===== src/rtl/button_conditioner.sv =====
// button_conditioner: sync, debounce and press/release/short/long classification of one push-button (BUTTON_CONDITIONER_REPEAT_EN adds auto-repeat)
module button_conditioner #(
  parameter int DEBOUNCE_CYCLES = 500000,
  parameter int LONG_CYCLES     = 50000000,
  parameter int REPEAT_CYCLES   = 12500000,
  parameter bit ACTIVE_LOW      = 1'b1
) (
  input  logic CLK,
  input  logic rst_n,
  input  logic button_in,
  output logic pressed,
  output logic press_pulse,
  output logic release_pulse,
  output logic short_pulse,
  output logic long_pulse,
  output logic repeat_pulse
);
  localparam int DW = $clog2(DEBOUNCE_CYCLES) + 1;
  localparam int HW = $clog2(LONG_CYCLES) + 1;
  typedef enum logic [2:0] {IDLE, DEB_PRESS, HELD, LONG_HELD, DEB_RELEASE} state_t;
  state_t state;
  logic [1:0] sync;
  logic [DW-1:0] deb_cnt;
  logic [HW-1:0] hold_cnt;
  logic long_flag;
  logic s;
  assign s = sync[1];
  // two-flop synchroniser of the press level; resets to the released level
  always_ff @(posedge CLK or negedge rst_n)
    if (!rst_n) sync <= 2'b00;
    else sync <= {sync[0], button_in ^ ACTIVE_LOW};
  // debounce and classification FSM with registered level and pulse outputs
  always_ff @(posedge CLK or negedge rst_n)
    if (!rst_n) begin
      state <= IDLE;
      deb_cnt <= '0;
      hold_cnt <= '0;
      long_flag <= 1'b0;
      pressed <= 1'b0;
      press_pulse <= 1'b0;
      release_pulse <= 1'b0;
      short_pulse <= 1'b0;
      long_pulse <= 1'b0;
    end else begin
      press_pulse <= 1'b0;
      release_pulse <= 1'b0;
      short_pulse <= 1'b0;
      long_pulse <= 1'b0;
      case (state)
        IDLE:
          if (s) begin
            state <= DEB_PRESS;
            deb_cnt <= '0;
          end
        DEB_PRESS:
          if (!s) begin
            state <= IDLE;
            deb_cnt <= '0;
          end else if (deb_cnt == DW'(DEBOUNCE_CYCLES - 1)) begin
            state <= HELD;
            deb_cnt <= '0;
            pressed <= 1'b1;
            press_pulse <= 1'b1;
            hold_cnt <= '0;
            long_flag <= 1'b0;
          end else deb_cnt <= deb_cnt + DW'(1);
        HELD: begin
          if (hold_cnt != HW'(LONG_CYCLES)) hold_cnt <= hold_cnt + HW'(1);
          if (hold_cnt == HW'(LONG_CYCLES - 1)) begin
            state <= LONG_HELD;
            long_pulse <= 1'b1;
            long_flag <= 1'b1;
          end else if (!s) begin
            state <= DEB_RELEASE;
            deb_cnt <= '0;
          end
        end
        LONG_HELD:
          if (!s) begin
            state <= DEB_RELEASE;
            deb_cnt <= '0;
          end
        DEB_RELEASE:
          if (s) begin
            state <= long_flag ? LONG_HELD : HELD;
            deb_cnt <= '0;
          end else if (deb_cnt == DW'(DEBOUNCE_CYCLES - 1)) begin
            state <= IDLE;
            deb_cnt <= '0;
            pressed <= 1'b0;
            release_pulse <= 1'b1;
            short_pulse <= !long_flag;
          end else deb_cnt <= deb_cnt + DW'(1);
        default: state <= IDLE;
      endcase
    end
`ifdef BUTTON_CONDITIONER_REPEAT_EN
  localparam int RW = $clog2(REPEAT_CYCLES) + 1;
  logic [RW-1:0] rep_cnt;
  // auto-repeat timer: runs while long-held, holds across a release bounce, clears otherwise
  always_ff @(posedge CLK or negedge rst_n)
    if (!rst_n) begin
      rep_cnt <= '0;
      repeat_pulse <= 1'b0;
    end else begin
      repeat_pulse <= 1'b0;
      if (state == LONG_HELD) begin
        repeat_pulse <= rep_cnt == RW'(REPEAT_CYCLES - 1);
        rep_cnt <= rep_cnt == RW'(REPEAT_CYCLES - 1) ? '0 : rep_cnt + RW'(1);
      end else if (state != DEB_RELEASE) rep_cnt <= '0;
    end
`else
  assign repeat_pulse = 1'b0;
`endif
endmodule


===== config.mk =====
export PLATFORM = ihp-sg13g2
export DESIGN_NAME = button_conditioner
export DESIGN_NICKNAME = d
export VERILOG_FILES = /design/src/rtl/button_conditioner.sv
export SDC_FILE = /design/constraint.sdc
export NUM_CORES = 1
export LEC_CHECK = 0
export ABC_AREA = 1
export ABC_CLOCK_PERIOD_IN_PS = 1400
export BUFFER_PORTS_ARGS = -buffer_cell sg13g2_buf_4
export CORE_MARGIN = 24
export CORE_UTILIZATION = 44
export DETAILED_ROUTE_END_ITERATION = 10
export PLACE_DENSITY = 0.69
export SLEW_MARGIN = 20
export SYNTH_ARGS = -nofsm -noshare
export SYNTH_HDL_FRONTEND = slang
export SYNTH_SLANG_ARGS = --single-unit

===== constraint.sdc =====
create_clock -name CLK -period 1.4 [get_ports CLK]
set_input_delay 0.07 -clock CLK [delete_from_list [all_inputs] [get_ports CLK]]
set_output_delay 0.07 -clock CLK [all_outputs]
set_load 0.02 [all_outputs]

==> impl_metrics.prom, run 1 <==
# TYPE chip_impl_metric gauge
chip_impl_metric{name="via_count_of_the_first_global_routing_pass",unit=""} 2882
chip_impl_metric{name="drive_gt1_share",unit="%"} 32.5
chip_impl_metric{name="drt-wirelength-per-cell",unit="um"} 20.9
chip_impl_metric{name="die_area",unit="um^2"} 25500
chip_impl_info{name="ctsRootBufferMaster",value="buf_4"} 1
chip_impl_metric{name="detailed_place_hpwl",unit="um"} 7340
chip_impl_metric{name="synth_compound_gate_area_share",unit="%"} 6.52
chip_impl_metric{name="finalWeightedCongestion",unit=""} 0.474
chip_impl_metric{name="timing.critical_path.slowest_cell_delay",unit="ns"} 0.26
chip_impl_metric{name="synth.area.mux_share",unit="%"} 0
chip_impl_info{name="end_kind",value="register"} 1
chip_impl_metric{name="area_delta_synth_final",unit="%"} 33.4
chip_impl_metric{name="power.static_leakage",unit="nW"} 327
chip_impl_info{name="crit_path_top_cell_by_count",value="nand2_2"} 1
chip_impl_metric{name="post_synth_instance_area",unit="um^2"} 5480
chip_impl_metric{name="synth_simple_gate_area_share",unit="%"} 33.2
chip_impl_info{name="cts_tree",value="built"} 1
chip_impl_info{name="layout.cells.most_common_list",value="74 x buf_1, 60 x inv_1, 52 x dfrbpq_1"} 1
chip_impl_metric{name="postSynthRegisterBits",unit=""} 58
chip_impl_metric{name="postLayoutCoreUtil",unit="%"} 62.0
chip_impl_info{name="timing.critical_path.slowest_stage_cell",value="nor4_2"} 1
chip_impl_metric{name="post-layout-total-power",unit="mW"} 4.87
chip_impl_metric{name="fanout_violations",unit=""} 1
chip_impl_metric{name="slew_violations",unit=""} 0
chip_impl_metric{name="finalWorstSetupSlack",unit="ns"} -0.128
chip_impl_metric{name="clock_latency",unit="ns"} 0.34
chip_impl_info{name="dominantRegCellSynth",value="dfrbpq_1"} 1
chip_impl_metric{name="grt_first_pass_wirelength",unit="um"} 16400
chip_impl_metric{name="floorplan.initialDensity",unit="%"} 46.5
chip_impl_info{name="combinational_family_with_the_most_area_after_synthesis",value="simple AND/OR/NAND/NOR gates"} 1
chip_impl_metric{name="cp.buffers_inverters",unit=""} 2
chip_impl_info{name="rsz0062_at_grt",value="yes"} 1
chip_impl_metric{name="syn-num-nets",unit=""} 383
chip_impl_info{name="min_path_type",value="register to register"} 1
chip_impl_metric{name="firstDrtPassIters",unit=""} 4
chip_impl_metric{name="insertedDiodeCount",unit=""} 0
chip_impl_metric{name="clock_pin_slew_on_the_worst_setup_and_hold_paths",unit="ns"} 0.03
chip_impl_metric{name="drt_wl_total",unit="um"} 10500
chip_impl_info{name="timing.setup.critical_path_class",value="register to register"} 1
chip_impl_metric{name="max-vdd-ir-drop",unit="V"} 0.00886
chip_impl_info{name="post_synth_main_area_contributors",value="dfrbpq_1 52%, nor2_1 8.1%, inv_1 7.1%"} 1
chip_impl_metric{name="placement.setup.worst_slack",unit="ns"} -0.131
chip_impl_metric{name="hold-worst-slack",unit="ns"} 0.194
chip_impl_metric{name="max_slew_margin",unit="%"} 90.2
chip_impl_metric{name="tritoncts.num_buffers",unit=""} 17
chip_impl_metric{name="pin_count_of_the_biggest_net_entering_global_routing",unit=""} 17
chip_impl_metric{name="synth.top_cell.area_share",unit="%"} 51.9
chip_impl_metric{name="syn-mean-instance-area",unit="um^2"} 14.4
chip_impl_metric{name="core_area",unit="um^2"} 11800
chip_impl_metric{name="tightestPinTransition",unit="ns"} 0.245
chip_impl_metric{name="synthDistinctLibCells",unit=""} 28
chip_impl_metric{name="route.detailed.vias_per_inst",unit=""} 5.73
chip_impl_metric{name="layout_worst_path_cycle_share",unit="%"} 109
chip_impl_metric{name="design.portCount",unit=""} 9
chip_impl_metric{name="post_dp_cell_area",unit="um^2"} 6100
chip_impl_metric{name="fin_skew",unit="ns"} 0.00454
chip_impl_metric{name="yosysWarningCount",unit=""} 1
chip_impl_metric{name="worst-path-max-fanout",unit=""} 4
chip_impl_metric{name="numPortBuffers",unit=""} 7
chip_impl_metric{name="die-width",unit="um"} 160
chip_impl_metric{name="postRouteAntennaNets",unit=""} 0
chip_impl_metric{name="hold_violations_final",unit=""} 0
chip_impl_metric{name="critical_path_at",unit="ns"} 1.75
chip_impl_metric{name="syn_inst",unit=""} 380
chip_impl_metric{name="timing.final.setup_violations",unit=""} 18
chip_impl_metric{name="numClockSinks",unit=""} 58
chip_impl_metric{name="fmaxAchievable",unit="GHz"} 0.654
chip_impl_metric{name="final_cell_area",unit="um^2"} 7310
chip_impl_metric{name="post_synth_xor_area_fraction",unit="%"} 0.265
chip_impl_metric{name="period_minus_slack",unit="ns"} 1.53
chip_impl_metric{name="tap-cell-count",unit=""} 0
chip_impl_metric{name="residual_drc_count",unit=""} 0
chip_impl_metric{name="clockBufferDepth",unit=""} 2
chip_impl_metric{name="power_density",unit="nW/um^2"} 667
chip_impl_metric{name="cts-htree-levels",unit=""} 4
chip_impl_metric{name="finish.net_count",unit=""} 504
chip_impl_metric{name="grt.total_usage",unit="%"} 5.55
chip_impl_metric{name="routed-via-count",unit=""} 2892
chip_impl_metric{name="crit_required",unit="ns"} 1.62
chip_impl_info{name="critPathLaunchType",value="register"} 1
chip_impl_info{name="outcome",value="finished with violations"} 1
chip_impl_info{name="cp_cell_sequence",value="inv_1, nand4_1, nor4_2, nand2_2, nand2_2, nand2_2, nor3_2, buf_1, and2_1, nor3_1"} 1
chip_impl_info{name="layout.cells.most_common",value="buf_1"} 1
chip_impl_metric{name="num_rows",unit=""} 28
chip_impl_metric{name="initial_antenna_violation_count",unit=""} 0
chip_impl_metric{name="globalRoute.totalOverflow",unit=""} 0
chip_impl_metric{name="maximum_capacitance_violations",unit=""} 0
chip_impl_metric{name="yosysSeqAreaShare",unit="%"} 51.9
chip_impl_metric{name="dr.first_iter.drc_count",unit=""} 150
chip_impl_info{name="critical_path.top_delay_family",value="simple AND/OR/NAND/NOR gates"} 1
chip_impl_info{name="yosys.area.top_type",value="dfrbpq_1"} 1
chip_impl_info{name="violations",value="max-fanout violations, negative setup slack"} 1
chip_impl_metric{name="fp.dieH",unit="um"} 160
-- state kept, by name (all words and copies together), names as in the netlist, 2 cells and up --
name and cells:
hold_cnt 27, deb_cnt 20, state 3, sync 2
-- final timing paths --
kind / start / endpoint / slack, ns / cells after the start
max: deb_cnt[9] / hold_cnt[14] / -0.13 / 10
min: sync[0] / sync[1] / 0.19 / 0
min reg2reg: sync[0] / sync[1] / 0.19 / 0
min in group asynchronous: rst_n / sync[0] / 0.29 / 2
max in group asynchronous: rst_n / hold_cnt[6] / 0.60 / 4
max reg2reg: deb_cnt[9] / hold_cnt[14] / -0.13 / 10
-- layout make-up --
type	count	area (um^2)
clock inverters	6	32.7
multi-input cells	244	2560
clock buffers	17	392
flip-flops and latches	58	2850
tie cells	1	7.26
fillers	603	4480
repair buffers	107	1040
inverters	72	428
-- logic make-up after synthesis --
logic type,Yosys count
and+or+nand+nor,206
buffers and inverters,77
DFF,58
AOI/OAI and AO/OA,37
xor gates and xnor gates,1
other,1
-- per-layer routing --
layer	track usage, %	share of wire, %	routed length, um	up-vias
Metal3	9.36	44	4600	63
Metal5	0	0.038	4	-
Metal1	-	-	-	1525
Metal4	0.0175	3.2	336	4
Metal2	13.2	53	5600	1300
-- repair_timing --
action	in CTS	in global routing
endpoints found under the setup margin	23	52
hold buffers	2	0
pin swaps	11	49
gates resized for setup	17	98
endpoints found under the hold margin	3	0
setup buffers	11	26
-- worst register-to-register path: cells and delay by family, from the launching register on --
family / cells / stage delay [ns]
buf+inv: 2 / 0.21
simple gates: 8 / 1.03
flops: 1 / 0.18
-- per-stage QoR --
step | setup TNS [ns] | cells
3_3_place_gp | -0.112 | 450
4_1_cts | -0.00345 | 486
3_5_place_dp | -0.886 | 450
6_report | -0.763 | 505
2_1_floorplan | 0 | 380
5_1_grt | -5.24 | 505
-- where the power goes --
part	internal (mW)	switching [mW]	total, mW
logic	0.476	0.569	1.05
clock network	0.873	0.492	1.37
registers	2.41	0.0521	2.46
total	3.76	1.11	4.87
-- synthesized netlist by cell type (2+ instances only) --
master / instances
nor3_1: 40
inv_1: 71
nand2b_1: 5
nand2_2: 7
nand2_1: 34
nand4_1: 8
nor2b_1: 4
dfrbpq_1: 58
nor2_2: 5
a21oi_1: 16
nand3_1: 20
buf_1: 2
and2_1: 5
nor2_1: 61
nor3_2: 7
o21ai_1: 16
a221oi_1: 3
nor4_1: 6
buf_2: 2
nand3b_1: 2
No activity file was read; power rests on OpenSTA's default activity.
==> run 2, diff against run 1 <==
--- a/config.mk
+++ b/config.mk
@@ -6,12 +6,13 @@
 export NUM_CORES = 1
 export LEC_CHECK = 0
 export ABC_AREA = 1
-export ABC_CLOCK_PERIOD_IN_PS = 1400
+export ABC_CLOCK_PERIOD_IN_PS = 1600
 export BUFFER_PORTS_ARGS = -buffer_cell sg13g2_buf_4
 export CORE_MARGIN = 24
 export CORE_UTILIZATION = 44
+export CTS_BUF_LIST = sg13g2_buf_2
 export DETAILED_ROUTE_END_ITERATION = 10
-export PLACE_DENSITY = 0.69
+export PLACE_DENSITY = 0.67
 export SLEW_MARGIN = 20
 export SYNTH_ARGS = -nofsm -noshare
 export SYNTH_HDL_FRONTEND = slang
==> constraint.sdc (replaced) <==
create_clock -name CLK -period 1.6 [get_ports CLK]
set_input_delay 0.08 -clock CLK [delete_from_list [all_inputs] [get_ports CLK]]
set_output_delay 0.08 -clock CLK [all_outputs]
set_load 0.02 [all_outputs]
==> run 2 against run 1 <==
- the flow finishes with violations (max-fanout violations)
- design area is 15% lower
- critical path depth is 1 higher
- register-to-register slack better by 0.16 ns
- clock skew rose by 0.0053 ns
- critical endpoint is now hold_cnt[21]
- highest routed layer unchanged
==> impl_metrics.prom, run 2 (synthesis gave the netlist of run 1 again) <==
# TYPE chip_impl_metric gauge
chip_impl_info{name="outcome",value="finished with violations"} 1
chip_impl_info{name="violations",value="max-fanout violations"} 1
chip_impl_metric{name="die-width",unit="um"} 160
chip_impl_metric{name="fin_tns_setup",unit="ns"} 0
chip_impl_metric{name="numClockSinks",unit=""} 58
chip_impl_metric{name="clock_latency",unit="ns"} 0.32
chip_impl_metric{name="hold-worst-slack",unit="ns"} 0.212
chip_impl_metric{name="hold_depth",unit=""} 0
chip_impl_metric{name="fanout_violations",unit=""} 1
chip_impl_metric{name="die_area",unit="um^2"} 25500
chip_impl_info{name="min_path_type",value="register to register"} 1
chip_impl_metric{name="residual_drc_count",unit=""} 0
chip_impl_info{name="layout.cells.most_common",value="inv_1"} 1
chip_impl_info{name="layout.cells.most_common_list",value="75 x inv_1, 58 x nor2_1, 52 x dfrbpq_1"} 1
chip_impl_metric{name="tritoncts.num_buffers",unit=""} 17
chip_impl_metric{name="insertedDiodeCount",unit=""} 0
chip_impl_metric{name="clockBufferDepth",unit=""} 2
chip_impl_info{name="end_kind",value="register"} 1
chip_impl_metric{name="postRouteAntennaNets",unit=""} 0
chip_impl_metric{name="route.detailed.vias_per_inst",unit=""} 6.04
chip_impl_metric{name="dr.first_iter.drc_count",unit=""} 147
chip_impl_metric{name="core_area",unit="um^2"} 11800
chip_impl_metric{name="period_minus_slack",unit="ns"} 1.56
chip_impl_metric{name="tightestPinTransition",unit="ns"} 0.256
chip_impl_metric{name="routed-wl-metal4",unit="um"} 341
chip_impl_info{name="largest_register",value="hold_cnt"} 1
chip_impl_info{name="cts_tree",value="built"} 1
chip_impl_info{name="timing.setup.critical_path_class",value="register to register"} 1
chip_impl_metric{name="max-vdd-ir-drop",unit="V"} 0.00806
chip_impl_metric{name="power_density",unit="nW/um^2"} 528
chip_impl_metric{name="cts-htree-levels",unit=""} 4
chip_impl_metric{name="grt_first_pass_wirelength",unit="um"} 15600
chip_impl_metric{name="via_count_of_the_first_global_routing_pass",unit=""} 2693
chip_impl_metric{name="area_delta_synth_final",unit="%"} 13.5
chip_impl_metric{name="finish.net_count",unit=""} 453
chip_impl_info{name="worst_r2r_startpoint",value="hold_cnt[7]"} 1
chip_impl_info{name="highest_layer",value="Metal5"} 1
chip_impl_metric{name="postLayoutCoreUtil",unit="%"} 52.8
chip_impl_metric{name="timing.reg2reg.worst_path_depth",unit=""} 11
chip_impl_metric{name="initial_antenna_violation_count",unit=""} 0
chip_impl_metric{name="fp.dieH",unit="um"} 160
chip_impl_metric{name="crit_required",unit="ns"} 1.79
chip_impl_metric{name="worst-path-max-fanout",unit=""} 4
chip_impl_metric{name="grt.total_usage",unit="%"} 5.21
chip_impl_metric{name="fillCellCount",unit=""} 721
chip_impl_metric{name="maximum_capacitance_violations",unit=""} 0
chip_impl_info{name="reg.largest.list",value="hold_cnt x27, deb_cnt x20, state x3"} 1
chip_impl_metric{name="dr_wl_metal3",unit="um"} 4530
chip_impl_metric{name="critical_path_at",unit="ns"} 1.75
chip_impl_metric{name="timing.final.setup_violations",unit=""} 0
chip_impl_info{name="worstHoldEndpoint",value="sync[1]"} 1
chip_impl_metric{name="drt-wirelength-per-cell",unit="um"} 21.1
chip_impl_metric{name="detailed_place_hpwl",unit="um"} 6870
chip_impl_metric{name="numPortBuffers",unit=""} 7
chip_impl_metric{name="tap-cell-count",unit=""} 0
chip_impl_metric{name="max_slew_margin",unit="%"} 89.8
chip_impl_metric{name="globalRoute.totalOverflow",unit=""} 0
chip_impl_metric{name="drive_gt1_share",unit="%"} 16.7
chip_impl_metric{name="firstDrtPassIters",unit=""} 4
chip_impl_metric{name="layout_worst_path_cycle_share",unit="%"} 97.7
chip_impl_info{name="hold_path.startpoint",value="sync[0]"} 1
chip_impl_metric{name="design.portCount",unit=""} 9
chip_impl_metric{name="hold_violations_final",unit=""} 0
chip_impl_info{name="critPathLaunchType",value="register"} 1
chip_impl_info{name="ctsRootBufferMaster",value="buf_2"} 1
chip_impl_metric{name="power.static_leakage",unit="nW"} 361
chip_impl_info{name="rsz0062_at_grt",value="yes"} 1
chip_impl_metric{name="slew_violations",unit=""} 0
chip_impl_metric{name="routed-via-count",unit=""} 2740
chip_impl_metric{name="fin_skew",unit="ns"} 0.00982
chip_impl_metric{name="clock_pin_slew_on_the_worst_setup_and_hold_paths",unit="ns"} 0.06
chip_impl_metric{name="reg2reg_slack",unit="ns"} 0.04
chip_impl_metric{name="pin_count_of_the_biggest_net_entering_global_routing",unit=""} 17
chip_impl_metric{name="fmaxAchievable",unit="GHz"} 0.639
chip_impl_info{name="rr_endpoint",value="hold_cnt[21]"} 1
chip_impl_metric{name="largest_register_ffs",unit=""} 27
chip_impl_metric{name="drt_wl_total",unit="um"} 9570
chip_impl_metric{name="num_rows",unit=""} 28
chip_impl_metric{name="floorplan.initialDensity",unit="%"} 46.5
chip_impl_metric{name="finalWeightedCongestion",unit=""} 0.467
chip_impl_metric{name="detail_route.wirelength.metal2",unit="um"} 4690
==> run 2: changes by cell type in the layout (fill, tap and decap cells not counted), sizes merged <==
| cell | before | now |
|---|---|---|
| buf | 122 | 71 |
==> run 2: how the worst max path moves through the flow <==
stage	depth (start not counted)	slack, ns	end	start
after floorplan	10	0.27	hold_cnt[23]	hold_cnt[7]
after global routing	11	-0.11	hold_cnt[21]	hold_cnt[4]
after CTS	11	0.07	deb_cnt[5]	hold_cnt[14]
after detailed placement	10	0.10	hold_cnt[23]	hold_cnt[7]
after global placement	11	0.1	deb_cnt[5]	hold_cnt[14]
final	11	0.04	hold_cnt[21]	hold_cnt[7]
==> run 2: report_power, final <==
part	switching, mW	internal, mW	total (mW)
sequential	0.0559	2.10	2.16
clock	0.329	0.217	0.546
combinational	0.380	0.205	0.585
==> run 2: area by class of cell <==
type                       instances  area [um^2]  share of cell area (%)
multi-input combinational        244         2270                    36.5
clock buffer                      17          154                    2.48
tie                                1         7.26                   0.117
timing repair buffer              56          503                    8.08
clock inverter                     6         32.7                   0.525
sequential                        58         2850                    45.9
inverter                          72          401                    6.45
==> run 2: through the flow <==
stage	cell area [um^2]	worst slack, ns	cells	total power [mW]
after floorplan	5480	0.266	380	2.53
after global placement	5750	0.0994	411	2.67
after detailed placement	5750	0.100	411	2.68
after CTS	5970	0.0675	436	3.22
after global routing	6220	-0.111	454	3.45
final	6220	0.0360	454	3.29
==> run 2: per-layer routing <==
metal | track usage [%] | vias up
Metal1 | - | 1414
Metal2 | 12.4 | 1256
Metal3 | 8.82 | 68
Metal4 | 0 | 2
Metal5 | 0 | -
==> run 2: timing repair <==
| item | 4_1_cts | 5_1_grt |
|---|---|---|
| resized for setup | 0 | 29 |
| setup endpoints to repair | 0 | 24 |
| endpoints found under the hold margin | 5 | 0 |
| hold buffers | 2 | 0 |
| setup buffers | 0 | 18 |
==> run 2: critical path, cell delays in order, from the launching register on <==
cell and delay [ns]:
dfrbpq_2 0.21, inv_1 0.07, nor3_2 0.12, nand3_1 0.15
nor3_2 0.15, nand4_1 0.21, nor2_2 0.15, buf_2 0.11
nand2_2 0.06, inv_2 0.04, a21oi_2 0.05, o21ai_1 0.12
==> run 3, diff against run 2 <==
--- a/config.mk
+++ b/config.mk
@@ -5,14 +5,14 @@
 export SDC_FILE = /design/constraint.sdc
 export NUM_CORES = 1
 export LEC_CHECK = 0
-export ABC_AREA = 1
+export ABC_AREA = 0
 export ABC_CLOCK_PERIOD_IN_PS = 1600
 export BUFFER_PORTS_ARGS = -buffer_cell sg13g2_buf_4
 export CORE_MARGIN = 24
 export CORE_UTILIZATION = 44
 export CTS_BUF_LIST = sg13g2_buf_2
 export DETAILED_ROUTE_END_ITERATION = 10
-export PLACE_DENSITY = 0.67
+export PLACE_DENSITY = 0.66
 export SLEW_MARGIN = 20
 export SYNTH_ARGS = -nofsm -noshare
 export SYNTH_HDL_FRONTEND = slang
==> run 3 against run 2 <==
- the flow still finishes with violations (max-fanout violations)
- register-to-register slack improved by 0.06 ns
- wire length increased by 5.8%
- synthesized area increased by 6.5%
- power decreased by 1.9%
- die area increased by 4.5%
- core utilization decreased by 1.7 points
- non-clock buffer count increased by 3
- critical endpoint is now hold_cnt[18]
- largest cell class unchanged
==> impl_metrics.prom, run 3 <==
# TYPE chip_impl_metric gauge
chip_impl_metric{name="grt.total_usage",unit="%"} 5.44
chip_impl_info{name="largest_register",value="hold_cnt"} 1
chip_impl_info{name="yosys.area.top_type",value="dfrbpq_1"} 1
chip_impl_metric{name="pwr-share-clk",unit="%"} 17.1
chip_impl_info{name="layout.cells.most_common",value="dfrbpq_1"} 1
chip_impl_metric{name="clock_pin_slew_on_the_worst_setup_and_hold_paths",unit="ns"} 0.06
chip_impl_metric{name="dr.first_iter.drc_count",unit=""} 204
chip_impl_metric{name="fp.dieH",unit="um"} 163
chip_impl_info{name="post_synth_main_area_contributors",value="dfrbpq_1 49%, o21ai_1 5.9%, nor2_1 4.9%"} 1
chip_impl_metric{name="syn_inst",unit=""} 370
chip_impl_info{name="dominantRegCellSynth",value="dfrbpq_1"} 1
chip_impl_metric{name="tap-cell-count",unit=""} 0
chip_impl_metric{name="hold_violations_final",unit=""} 0
chip_impl_metric{name="max-vdd-ir-drop",unit="V"} 0.00630
chip_impl_metric{name="reg2reg_slack",unit="ns"} 0.09
chip_impl_info{name="critical_path.top_delay_family",value="simple AND/OR/NAND/NOR gates"} 1
chip_impl_metric{name="finish.net_count",unit=""} 434
chip_impl_metric{name="slew_violations",unit=""} 0
chip_impl_metric{name="power_frac_comb",unit="%"} 16.9
chip_impl_info{name="timing.critical_path.slowest_stage_cell",value="dfrbpq_1"} 1
chip_impl_metric{name="final-instance-count-excl-fill",unit=""} 435
chip_impl_metric{name="yosysWarningCount",unit=""} 1
chip_impl_metric{name="pin_count_of_the_biggest_net_entering_global_routing",unit=""} 17
chip_impl_metric{name="routed-via-count",unit=""} 2821
chip_impl_metric{name="route.detailed.vias_per_inst",unit=""} 6.49
chip_impl_info{name="worst_r2r_startpoint",value="deb_cnt[1]"} 1
chip_impl_metric{name="hold-worst-slack",unit="ns"} 0.198
chip_impl_info{name="crit_path_top_cell_by_count",value="nand4_1"} 1
chip_impl_metric{name="timing.reg2reg.worst_path_depth",unit=""} 6
chip_impl_metric{name="max_slew_margin",unit="%"} 88.2
chip_impl_info{name="yosys.cell_count.top_type",value="dfrbpq_1"} 1
chip_impl_info{name="reg.largest.list",value="hold_cnt x27, deb_cnt x20, state x3"} 1
chip_impl_metric{name="power_density",unit="nW/um^2"} 502
chip_impl_metric{name="die-width",unit="um"} 163
chip_impl_info{name="hold_path.startpoint",value="sync[0]"} 1
chip_impl_metric{name="syn-num-nets",unit=""} 373
chip_impl_metric{name="drive_gt1_share",unit="%"} 8.97
chip_impl_metric{name="die_area",unit="um^2"} 26600
chip_impl_metric{name="postSynthRegisterBits",unit=""} 58
chip_impl_info{name="critPathLaunchType",value="register"} 1
chip_impl_info{name="end_kind",value="register"} 1
chip_impl_metric{name="postLayoutCoreUtil",unit="%"} 51.1
chip_impl_metric{name="fin_tns_setup",unit="ns"} 0
chip_impl_metric{name="period_minus_slack",unit="ns"} 1.51
chip_impl_info{name="violations",value="max-fanout violations"} 1
chip_impl_metric{name="crit_required",unit="ns"} 1.81
chip_impl_metric{name="syn-mean-instance-area",unit="um^2"} 15.8
chip_impl_metric{name="numPortBuffers",unit=""} 7
chip_impl_info{name="timing.setup.critical_path_class",value="register to register"} 1
chip_impl_metric{name="p_switching",unit="uW"} 719
chip_impl_metric{name="drt-wirelength-per-cell",unit="um"} 23.3
chip_impl_metric{name="yosysSeqAreaShare",unit="%"} 48.7
chip_impl_metric{name="initial_antenna_violation_count",unit=""} 0
chip_impl_metric{name="post-layout-total-power",unit="mW"} 3.23
chip_impl_metric{name="globalRoute.totalOverflow",unit=""} 0
chip_impl_metric{name="fmaxAchievable",unit="GHz"} 0.664
chip_impl_metric{name="via_count_of_the_first_global_routing_pass",unit=""} 2841
chip_impl_metric{name="largest_register_ffs",unit=""} 27
chip_impl_metric{name="maximum_capacitance_violations",unit=""} 0
chip_impl_metric{name="core_area",unit="um^2"} 12600
chip_impl_metric{name="power.static_leakage",unit="nW"} 408
chip_impl_metric{name="timing.critical_path.slowest_cell_delay",unit="ns"} 0.25
chip_impl_info{name="cp_cell_sequence",value="and4_1, and2_2, nand4_1, o21ai_1, nand4_1, mux2_1"} 1
chip_impl_metric{name="routed-wl-metal4",unit="um"} 182
chip_impl_metric{name="detail_route.wirelength.metal2",unit="um"} 5110
chip_impl_metric{name="cp.buffers_inverters",unit=""} 0
chip_impl_metric{name="numClockSinks",unit=""} 58
chip_impl_metric{name="design.portCount",unit=""} 9
chip_impl_metric{name="dr_wl_metal3",unit="um"} 4840
chip_impl_metric{name="synthDistinctLibCells",unit=""} 32
chip_impl_metric{name="dpl.cell_count",unit=""} 404
chip_impl_metric{name="critical_path_at",unit="ns"} 1.71
chip_impl_metric{name="synth.top_cell.area_share",unit="%"} 48.7
chip_impl_metric{name="reg_power_share",unit="%"} 66.0
chip_impl_metric{name="hold_depth",unit=""} 0
chip_impl_metric{name="detailed_place_hpwl",unit="um"} 7470
chip_impl_info{name="min_path_type",value="register to register"} 1
chip_impl_metric{name="clockBufferDepth",unit=""} 2
chip_impl_info{name="worstHoldEndpoint",value="sync[1]"} 1
chip_impl_metric{name="insertedDiodeCount",unit=""} 0
chip_impl_metric{name="finalWeightedCongestion",unit=""} 0.479
chip_impl_info{name="ctsRootBufferMaster",value="buf_2"} 1
chip_impl_info{name="outcome",value="finished with violations"} 1
chip_impl_info{name="rr_endpoint",value="hold_cnt[18]"} 1
chip_impl_info{name="cts_tree",value="built"} 1
chip_impl_metric{name="post_synth_instance_area",unit="um^2"} 5830
chip_impl_metric{name="fanout_violations",unit=""} 1
chip_impl_metric{name="postRouteAntennaNets",unit=""} 0
chip_impl_metric{name="worst-path-max-fanout",unit=""} 6
chip_impl_metric{name="clock_latency",unit="ns"} 0.32
chip_impl_metric{name="fin_skew",unit="ns"} 0.00894
chip_impl_metric{name="tightestPinTransition",unit="ns"} 0.296
chip_impl_metric{name="cts-htree-levels",unit=""} 4
chip_impl_metric{name="grt_first_pass_wirelength",unit="um"} 16700
chip_impl_metric{name="layout_worst_path_cycle_share",unit="%"} 94.1
chip_impl_metric{name="tritoncts.num_buffers",unit=""} 17
chip_impl_metric{name="timing.final.setup_violations",unit=""} 0
chip_impl_metric{name="internal-power",unit="mW"} 2.51
chip_impl_info{name="layout.cells.most_common_list",value="58 x dfrbpq_1, 42 x buf_1, 39 x nor2_1"} 1
chip_impl_metric{name="residual_drc_count",unit=""} 0
chip_impl_metric{name="fillCellCount",unit=""} 726
chip_impl_metric{name="area_delta_synth_final",unit="%"} 10.2
chip_impl_metric{name="power.switching_fraction",unit="%"} 22.3
chip_impl_metric{name="num_rows",unit=""} 29
chip_impl_metric{name="drt_wl_total",unit="um"} 10100
chip_impl_info{name="synth_common_cells",value="58 x dfrbpq_1, 39 x nor2_1, 38 x o21ai_1, 26 x nand2_1"} 1
chip_impl_metric{name="firstDrtPassIters",unit=""} 4
chip_impl_metric{name="floorplan.initialDensity",unit="%"} 46.4
run 3: changes by cell type after synthesis, sizes merged, moves of 7 or more:
cell	delta
inv	-56
nor3	-31
nor2	-27
o21ai	+22
nand2	-15
nand4	+13
buf	+12
and2	+8
xnor2	+8
nor4	+7
or3	+7
run 3: power groups by stage:
stage | sequential, mW | combinational, mW | clock [mW]
final | 2.13 | 0.545 | 0.552
after global routing | 2.13 | 0.597 | 0.640
after CTS | 2.13 | 0.520 | 0.568
after detailed placement | 2.16 | 0.513 | 0
after global placement | 2.15 | 0.505 | 0
after floorplan | 2.14 | 0.332 | 0
run 3: layout make-up:
type | instances | area, um^2 | area share, %
clock buffers | 17 | 154 | 2.40
flip-flops and latches | 58 | 2840 | 44.2
tie cells | 1 | 7.26 | 0.113
multi-input cells | 278 | 2760 | 42.9
clock inverters | 6 | 32.7 | 0.508
inverters | 16 | 87.1 | 1.36
repair buffers | 59 | 546 | 8.50
run 3: timing repair:
item / CTS / global route
endpoints found under the setup margin: 0 / 26
resized for setup: 0 / 1
endpoints found under the hold margin: 5 / 0
hold buffers: 2 / 0
setup buffers: 0 / 6
run 3: stage by stage:
stage          setup WS, ns  cell area, um^2
2_1_floorplan         0.242             5830
3_3_place_gp         0.0739             6150
3_5_place_dp         0.0558             6150
4_1_cts              0.0297             6370
5_1_grt             -0.0204             6430
6_report             0.0939             6430
run 3: cell families after synthesis:
family | share of synthesized area (%)
DFF | 48.7
and+or+nand+nor | 31.7
AOI/OAI and AO/OA | 11.1
buffers and inverters | 4.07
other | 0.124
xor gates and xnor gates | 2.74
muxes | 1.56
run 3: how the worst max path moves through the flow:
stage / start / end / slack, ns / cells after the start
2_1_floorplan: hold_cnt[21] / hold_cnt[18] / 0.24 / 8
3_3_place_gp: hold_cnt[25] / deb_cnt[1] / 0.07 / 7
3_5_place_dp: hold_cnt[25] / deb_cnt[2] / 0.06 / 7
4_1_cts: hold_cnt[25] / deb_cnt[2] / 0.03 / 7
5_1_grt: deb_cnt[1] / hold_cnt[14] / -0.02 / 6
6_report: deb_cnt[1] / hold_cnt[18] / 0.09 / 6
run 3: metal layers:
metal	global-route usage, %	share of wire [%]	vias to the layer above
Metal5	0	0	-
Metal4	0	1.8	0
Metal1	-	-	1477
Metal3	9.27	48	39
Metal2	12.9	50	1305
